<file path="src/rtl/ula_control_mc.sv">
// ALU/MDU control for the RV32IM EX stage: decodes the ALU select code
// and sequences multi-cycle multiply/divide ops, stalling until done.
module ula_control_mc #(
  parameter int SEL_W    = 5,
  parameter int ENABLE_M = 1,
  parameter int MUL_LAT  = 3,
  parameter int DIV_LAT  = 34,
  parameter int CNT_W    = 6
) (
  input  logic             clk,
  input  logic             reset,
  input  logic             flush,
  input  logic             valid_in,
  input  logic [9:0]       inst,
  input  logic [2:0]       ula_op,
  output logic [SEL_W-1:0] ula_select,
  output logic             illegal,
  output logic             mdu_start,
  output logic             mdu_is_div,
  output logic             stall,
  output logic             mdu_done,
  output logic             busy
);

  typedef enum logic [1:0] {
    IDLE = 2'd0,
    BUSY = 2'd1,
    DONE = 2'd2
  } state_t;

  localparam logic [SEL_W-1:0] C_ADD   = SEL_W'(1);
  localparam logic [SEL_W-1:0] C_SUB   = SEL_W'(2);
  localparam logic [SEL_W-1:0] C_SLL   = SEL_W'(3);
  localparam logic [SEL_W-1:0] C_SLT   = SEL_W'(4);
  localparam logic [SEL_W-1:0] C_SLTU  = SEL_W'(5);
  localparam logic [SEL_W-1:0] C_SRL   = SEL_W'(6);
  localparam logic [SEL_W-1:0] C_SRA   = SEL_W'(7);
  localparam logic [SEL_W-1:0] C_XOR   = SEL_W'(8);
  localparam logic [SEL_W-1:0] C_OR    = SEL_W'(9);
  localparam logic [SEL_W-1:0] C_AND   = SEL_W'(10);
  localparam logic [SEL_W-1:0] C_LUI   = SEL_W'(11);
  localparam logic [SEL_W-1:0] C_AUIPC = SEL_W'(12);
  localparam logic [SEL_W-1:0] C_MUL   = SEL_W'(13);

  localparam logic [CNT_W-1:0] MUL_CNT = CNT_W'(MUL_LAT - 1);
  localparam logic [CNT_W-1:0] DIV_CNT = CNT_W'(DIV_LAT - 1);

  state_t           state_q, state_d;
  logic [SEL_W-1:0] sel_q, sel_d;
  logic             div_q, div_d;
  logic [CNT_W-1:0] cnt_q, cnt_d;

  logic [SEL_W-1:0] dec_sel;
  logic             dec_ill;
  logic             dec_m;
  logic             dec_div;
  logic             trig;
  logic             one_cyc;

  logic [6:0] f7;
  logic [2:0] f3;

  assign f7 = inst[9:3];
  assign f3 = inst[2:0];

  function automatic logic [SEL_W-1:0] base_op(input logic [2:0] f);
    logic [SEL_W-1:0] r;
    unique case (f)
      3'b000:  r = C_ADD;
      3'b001:  r = C_SLL;
      3'b010:  r = C_SLT;
      3'b011:  r = C_SLTU;
      3'b100:  r = C_XOR;
      3'b101:  r = C_SRL;
      3'b110:  r = C_OR;
      default: r = C_AND;
    endcase
    return r;
  endfunction

  always_comb begin
    dec_sel = '0;
    dec_ill = 1'b0;
    dec_m   = 1'b0;
    unique case (ula_op)
      3'b000: dec_sel = C_ADD;
      3'b001: begin
        unique case (f3[2:1])
          2'b10:   dec_sel = C_SLT;
          2'b11:   dec_sel = C_SLTU;
          default: dec_sel = C_SUB;
        endcase
      end
      3'b010: begin
        if (f7 == 7'b0000000) begin
          dec_sel = base_op(f3);
        end else if (f7 == 7'b0100000) begin
          if (f3 == 3'b000)      dec_sel = C_SUB;
          else if (f3 == 3'b101) dec_sel = C_SRA;
          else                   dec_ill = 1'b1;
        end else if (f7 == 7'b0000001 && ENABLE_M != 0) begin
          dec_m   = 1'b1;
          dec_sel = C_MUL + SEL_W'(f3);
        end else begin
          dec_ill = 1'b1;
        end
      end
      3'b011: begin
        unique case (f3)
          3'b001: begin
            if (f7 == 7'b0000000) dec_sel = C_SLL;
            else                  dec_ill = 1'b1;
          end
          3'b101: begin
            if (f7 == 7'b0000000)      dec_sel = C_SRL;
            else if (f7 == 7'b0100000) dec_sel = C_SRA;
            else                       dec_ill = 1'b1;
          end
          default: dec_sel = base_op(f3);
        endcase
      end
      3'b100:  dec_sel = C_LUI;
      3'b101:  dec_sel = C_AUIPC;
      default: dec_ill = 1'b1;
    endcase
  end

  assign dec_div = dec_m & f3[2];
  assign one_cyc = dec_div ? (DIV_LAT == 1) : (MUL_LAT == 1);
  assign trig    = valid_in & ~flush & ~reset & dec_m & (state_q == IDLE);

  always_comb begin
    state_d = state_q;
    sel_d   = sel_q;
    div_d   = div_q;
    cnt_d   = cnt_q;
    unique case (state_q)
      IDLE: begin
        if (trig) begin
          sel_d   = dec_sel;
          div_d   = dec_div;
          cnt_d   = dec_div ? DIV_CNT : MUL_CNT;
          state_d = one_cyc ? DONE : BUSY;
        end
      end
      BUSY: begin
        if (flush) begin
          state_d = IDLE;
          cnt_d   = '0;
        end else if (cnt_q == CNT_W'(1)) begin
          state_d = DONE;
          cnt_d   = '0;
        end else begin
          cnt_d = cnt_q - CNT_W'(1);
        end
      end
      DONE: begin
        state_d = IDLE;
        cnt_d   = '0;
      end
      default: begin
        state_d = IDLE;
        cnt_d   = '0;
      end
    endcase
  end

  always_ff @(posedge clk) begin
    if (reset) begin
      state_q <= IDLE;
      sel_q   <= '0;
      div_q   <= 1'b0;
      cnt_q   <= '0;
    end else begin
      state_q <= state_d;
      sel_q   <= sel_d;
      div_q   <= div_d;
      cnt_q   <= cnt_d;
    end
  end

  always_comb begin
    ula_select = '0;
    illegal    = 1'b0;
    stall      = 1'b0;
    mdu_start  = 1'b0;
    mdu_is_div = 1'b0;
    unique case (state_q)
      IDLE: begin
        ula_select = dec_sel;
        illegal    = valid_in & dec_ill;
        stall      = trig;
        mdu_start  = trig;
        mdu_is_div = trig & dec_div;
      end
      BUSY: begin
        ula_select = sel_q;
        stall      = ~flush;
        mdu_is_div = div_q;
      end
      DONE: begin
        ula_select = sel_q;
        mdu_is_div = div_q;
      end
      default: ;
    endcase
    // Reset wins over everything that could launch or hold the pipe.
    if (reset) begin
      ula_select = '0;
      illegal    = 1'b0;
      stall      = 1'b0;
      mdu_start  = 1'b0;
    end
  end

  assign mdu_done = (state_q == DONE) & ~flush & ~reset;
  assign busy     = (state_q != IDLE);

endmodule

</file>
<file path="config.mk">
export PLATFORM = asap7
export DESIGN_NAME = ula_control_mc
export DESIGN_NICKNAME = d
export VERILOG_FILES = /design/src/rtl/ula_control_mc.sv
export SDC_FILE = /design/constraint.sdc
export NUM_CORES = 1
export LEC_CHECK = 0
export BUFFER_PORTS_ARGS = -buffer_cell BUFx2_ASAP7_75t_R
export CAP_MARGIN = 20
export CORE_MARGIN = 2
export CORE_UTILIZATION = 30
export CORNER = BC
export CTS_CLUSTER_DIAMETER = 5
export DETAILED_ROUTE_END_ITERATION = 8
export GPL_TIMING_DRIVEN = 0
export PLACE_DENSITY = 0.52
export REMOVE_ABC_BUFFERS = 1
export SLEW_MARGIN = 20
export SYNTH_ARGS = -nofsm -noshare
export SYNTH_HDL_FRONTEND = slang
export SYNTH_SLANG_ARGS = --single-unit
</file>
<file path="constraint.sdc">
# times in ps, capacitances in fF
create_clock -name clk -period 300 [get_ports clk]
set_input_delay 75 -clock clk [delete_from_list [all_inputs] [get_ports clk]]
set_output_delay 75 -clock clk [all_outputs]
set_load 0.5 [all_outputs]
</file>
==> results.cfg, run 1 <==
[sta]
period_minus_slack_ps = 327.7
relSlewSlack_pct = 83.48
finClkSkew_ps = 2.242
hold_violations = 0
fmax_mhz = 3051
finalCritPeriodShare_pct = 109.2
rsz0062_at_grt = yes
holdWs_ps = 40.67
report.final.slew_viol_count = 0
final-setup-viol-count = 8
timing.final.ws_setup_ps = -27.71
tightest_slew_ps = 52.86

[global_route]
grt_pass1_vias = 1569
grtUsageTotal_pct = 4.077
grt_max_degree = 13
grt_pass1_wl_microns = 760
grt_overflow = 0

[floorplanning]
die_area_sq_um = 142.8
start_util_pct = 31.83
core_sq_um = 59.60
die_h_microns = 11.95
fp.dieW_microns = 11.95
io_pins = 28
num_rows = 28

[drt]
routed_wl_microns = 470
ant_nets = 0
drt_first_iter_violations = 32
drt-m2-wl_microns = 164
via_count = 1687
drc = 0
dr.pass1.iters = 2
vias_per_cell = 6.668
m3_length_microns = 230
m4_length_microns = 31
wire_per_inst_microns = 1.858

[clock_tree]
cts_tree = done
cts.clk_slew.worst_paths_ps = 19
clk_latency_ps = 32
cts-root-buf = BUFx2
clock_path_buffers = 2
cts-htree-levels = 1
numCtsBuffers = 3
cts.sinks = 14

[placement]
gp_congestion = 0.5335
hpwl_microns = 366.3
port_buffers = 27

[synth]
synth_commonest_cells = 23 x AO21x1, 16 x INVx1, 14 x DFFHQNx1
ys_types = 34
ys_warn_count = 1
yosysTopAreaCell = DFFHQNx1
postSynth.asyncResetShare_pct = 0
ys.flop_type = DFFHQNx1
synth_cells = 166
avgSynthCellArea_sq_um = 0.1143
yosysSeqAreaShare_pct = 21.52
synth_top_area_share_pct = 21.52
synth_area_sq_um = 18.97
synth.most_common_cell = AO21x1
synth.area.top_cells = DFFHQNx1 22%, AO21x1 11%, OA21x2 5.4%
ys_ff_latch = 14

[min_path]
hp-class = register to register

[final_layout]
antenna_cells = 0
drive_gt1_share_pct = 41.12
finalNetCount = 215
area_delta_synth_final_pct = 23.21

[worst_setup_path]
critPathCaptureType = primary output
arrival_ps = 253
critPathLaunchType = primary input
cp_data_required_time_ps = 225
cp_max_fo = 5
critical_path_class = primary input to primary output

[power]
vdd_drop_max_uv = 1577
design_power_total_uw = 157.3
p_per_area_mw_per_mm2 = 6732
p_leak_uw = 0.01516

[job]
drv_cap = 0

[run_status]
outcome = finished, violations left
violations = negative setup slack
[stage by stage]
step / util (%) / cells / instance area (sq um) / setup TNS (ps) / setup WS, ps
floorplan: - / 157 / 18.24 / -78.28 / -21.41
global placement: 36.64 / 240 / 21.84 / -342.9 / -59.11
detailed placement: 36.64 / 240 / 21.84 / -332.6 / -58.12
CTS: 39.31 / 253 / 23.43 / -144.8 / -27.48
global route: 39.21 / 253 / 23.37 / -179.1 / -32.40
finish: 39.21 / 253 / 23.37 / -142.6 / -27.71
[worst max-delay path, cell delays in order]
cell and delay, ps:
BUFx6f 9, OR5x1 35, OR4x2 39, AO221x1 24, AO21x1 16, OA211x2 27, OAI22x1 12, BUFx3 15
[metal layers]
| layer | share of wire (%) | track usage (%) |
|---|---|---|
| M7 | 0 | 0 |
| M4 | 6.6 | 1.057 |
| M2 | 35 | 8.507 |
| M5 | 9.1 | 2.231 |
| M6 | 0 | 0 |
| M3 | 49 | 8.070 |
[repair_timing]
item                       4_1_cts  5_1_grt
setup buffers                    9        1
setup endpoints to repair        8        9
hold buffers                     0        0
pin swaps                       14        4
gates resized for setup         20        0
hold endpoints to repair         0        0
cloned                           0        0
[sequential cells by signal, summed over array words and instances, names as in the netlist]
name     flops
cnt_q        6
div_q        1
sel_q        5
state_q      2
[layout make-up]
type | instances | area [sq um]
Inverter | 17 | 0.7582
Fill cell | 326 | 36.23
Multi-Input combinational cell | 126 | 13.47
Timing Repair Buffer | 36 | 3.091
Tap cell | 56 | 1.633
Sequential cell | 14 | 4.082
Clock buffer | 4 | 0.3353
[power by group]
group	internal, uW	switching [uW]	leakage, uW
clock network	21.5	24.6	0.000217
registers	69.9	0.0174	0.00231
logic	19.9	21.4	0.0126
[cells by family after synthesis]
family / Yosys count / share of synthesized area (%)
DFF: 14 / 21.52
buffers and inverters: 26 / 7.840
AOI/OAI and AO/OA: 62 / 35.82
xor gates and xnor gates: 4 / 3.459
and+or+nand+nor: 60 / 31.36
[layout by cell type, fill, tap and decap left out, drive strengths merged]
| cell type | count |
|---|---|
| NAND2 | 8 |
| AND5 | 1 |
| AOI211 | 1 |
| NOR3 | 1 |
| AO22 | 2 |
| AO221 | 2 |
| OR5 | 2 |
| OA22 | 2 |
| OAI21 | 1 |
| AND2 | 10 |
| XNOR2 | 3 |
| OR3 | 12 |
| AOI21 | 8 |
| AO21 | 23 |
| OAI22 | 3 |
| INV | 17 |
| XOR2 | 1 |
| AO32 | 3 |
| AOI221 | 1 |
| AND4 | 1 |
| DFFHQN | 14 |
| AND3 | 9 |
| OR2 | 4 |
| BUF | 40 |
| OA21 | 10 |
| OR4 | 5 |
| OA211 | 6 |
| NOR2 | 7 |
[worst paths after layout]
check	from	end	slack [ps]	depth (start not counted)
worst max-delay path	inst[9]	ula_select[0]	-28	8
worst min-delay path	sel_q[4]	sel_q[4]	41	1
worst max register to register	state_q[1]	cnt_q[4]	75	7
worst min register to register	sel_q[4]	sel_q[4]	41	1
(Power assumes the default switching activity.)
==> inputs of run 2 (changes only) <==
- CORE_ASPECT_RATIO: unset -> 1.5
- PLACE_DENSITY: 0.52 -> 0.5
- clock period: 300 -> 305 ps (I/O delays scaled with it)
==> run 2 against run 1 <==
Net effect:
- via count fell by 0.24%
- the run still ends with negative setup slack unresolved
- critical path type unchanged
- combinational power down 1%
- critical path depth up 1
- sequential power shrank 1%
==> results.cfg, run 2 (same netlist as run 1, synthesis figures left out) <==
[min_path]
min_from = sel_q[4]
hp-class = register to register
holdPathEnd = sel_q[4]
holdPathStages = 1

[placement]
hpwl_microns = 391.8
post_dp_cell_area_sq_um = 22.25
gp_congestion = 0.5239
port_buffers = 27
dp.cells = 254

[clock_tree]
cts-root-buf = BUFx2
clk_latency_ps = 31
cts_tree = done
numCtsBuffers = 3
cts.sinks = 14
clock_path_buffers = 2
hold_buffers = 0
cts-htree-levels = 1
cts.clk_slew.worst_paths_ps = 19

[job]
drv_cap = 0

[worst_setup_path]
critical_path_class = primary input to primary output
cp_cell_sequence = BUFx6f -> OR5x1 -> BUFx3 -> OR3x2 -> AO221x1 -> OA211x2 -> AO21x1 -> OAI22x1 -> BUFx3
critPathLaunchType = primary input
cp_data_required_time_ps = 229
worstReg2RegEnd = cnt_q[4]
cp_top_family = compound AO/OA/AOI/OAI gates
arrival_ps = 257
slowest_delay_ps = 35
rr_worst_depth = 7
reg2reg_slack_ps = 81
timing.rr.start = state_q[1]
cp_max_fo = 4
path_buf_inv = 3
startpoint = inst[9]
cp_slowest_cell = OR5x1
critPathMostFrequentCell = BUFx3
path_depth = 9
critPathCaptureType = primary output

[final_layout]
largest_reg_flops = 6
antenna_cells = 0
utilization_pct = 39.26
finalNetCount = 217
drive_gt1_share_pct = 41.41
regMostFlops = cnt_q
top_regs = cnt_q x6, sel_q x5, state_q x2
final_area_sq_um = 23.84
final_cells = 268
most-common-layout-cells = 23 x AO21x1, 19 x BUFx2, 19 x BUFx3, 16 x INVx1, 14 x DFFHQNx1
area_delta_synth_final_pct = 25.67
layout_commonest_cell = AO21x1

[sta]
tightest_slew_ps = 55.28
final-setup-viol-count = 7
rsz0062_at_grt = yes
hold_violations = 0
finalCritPeriodShare_pct = 109.2
period_minus_slack_ps = 333.0
finClkSkew_ps = 1.911
report.final.slew_viol_count = 0
relSlewSlack_pct = 82.73
timing.final.ws_setup_ps = -28.05
fmax_mhz = 3003

[floorplanning]
fp.dieW_microns = 10.49
start_util_pct = 31.24
num_rows = 35
die_area_sq_um = 144.1
core_sq_um = 60.73
io_pins = 28
die_h_microns = 13.74

[global_route]
grt_pass1_vias = 1583
grtUsageTotal_pct = 3.976
grt_max_degree = 13
grt_overflow = 0
grt_pass1_wl_microns = 762

[power]
p_per_area_mw_per_mm2 = 6076
p_leak_uw = 0.01544
vdd_drop_max_uv = 965.6

[drt]
via_count = 1683
dr.pass1.iters = 2
drc = 0
drt_first_iter_violations = 63
ant_nets = 0
vias_per_cell = 6.280
routed_wl_microns = 482
wire_per_inst_microns = 1.799

[run_status]
outcome = finished, violations left
violations = negative setup slack
[run 2: area by class of cell]
class,instances,area (sq um)
Clock buffer,3,0.2187
Fill cell,327,36.89
Inverter,17,0.7582
Multi-Input combinational cell,126,13.47
Sequential cell,14,4.082
Tap cell,70,2.041
Timing Repair Buffer,38,3.266
[run 2: per-stage QoR]
step                      TNS [ps]  worst slack [ps]  hold WS, ps  total power, uW
after floorplan             -65.78            -18.91        38.71            94.02
after global placement      -326.1            -56.15        40.17            108.7
after detailed placement    -325.8            -56.39        39.97            109.0
after CTS                   -142.7            -27.04        40.65            145.4
after global routing        -164.7            -29.73        41.69            148.9
final                       -139.1            -28.05        40.35            144.8
[run 2: worst register-to-register path: stages, from the launching register on]
cell      delay [ps]
DFFHQNx1          52
AND2x4            23
INVx2             14
OR5x2             43
OAI21x1           21
AND5x2            35
XNOR2x1           17
AND2x4            15
[run 2: power by group]
part / internal (uW) / leakage (uW) / switching (uW)
sequential: 68.8 / 0.00231 / 0.0167
clock: 13.4 / 0.000130 / 21.8
combinational: 19.6 / 0.0130 / 21.1
total: 102 / 0.0154 / 43.0
[run 2: worst max-delay path by stage]
stage / to / slack [ps]
CTS: ula_select[3] / -27
floorplan: ula_select[0] / -19
global placement: ula_select[0] / -56
finish: ula_select[3] / -28
global route: ula_select[3] / -30
detailed placement: ula_select[0] / -56
[run 2: timing repair]
action / CTS / global route
pin swaps: 10 / 4
setup buffers: 10 / 3
endpoints found under the setup margin: 8 / 8
resized for setup: 20 / 1
[run 2: layer usage]
layer / routed length (microns) / global-route usage, % / up-vias
M1: - / - / 665
M2: 173 / 7.615 / 935
M3: 260 / 8.892 / 74
M4: 43 / 1.761 / 9
M5: 5 / 0.8347 / 0
M6: 0 / 0 / 0
M7: 0 / 0 / -
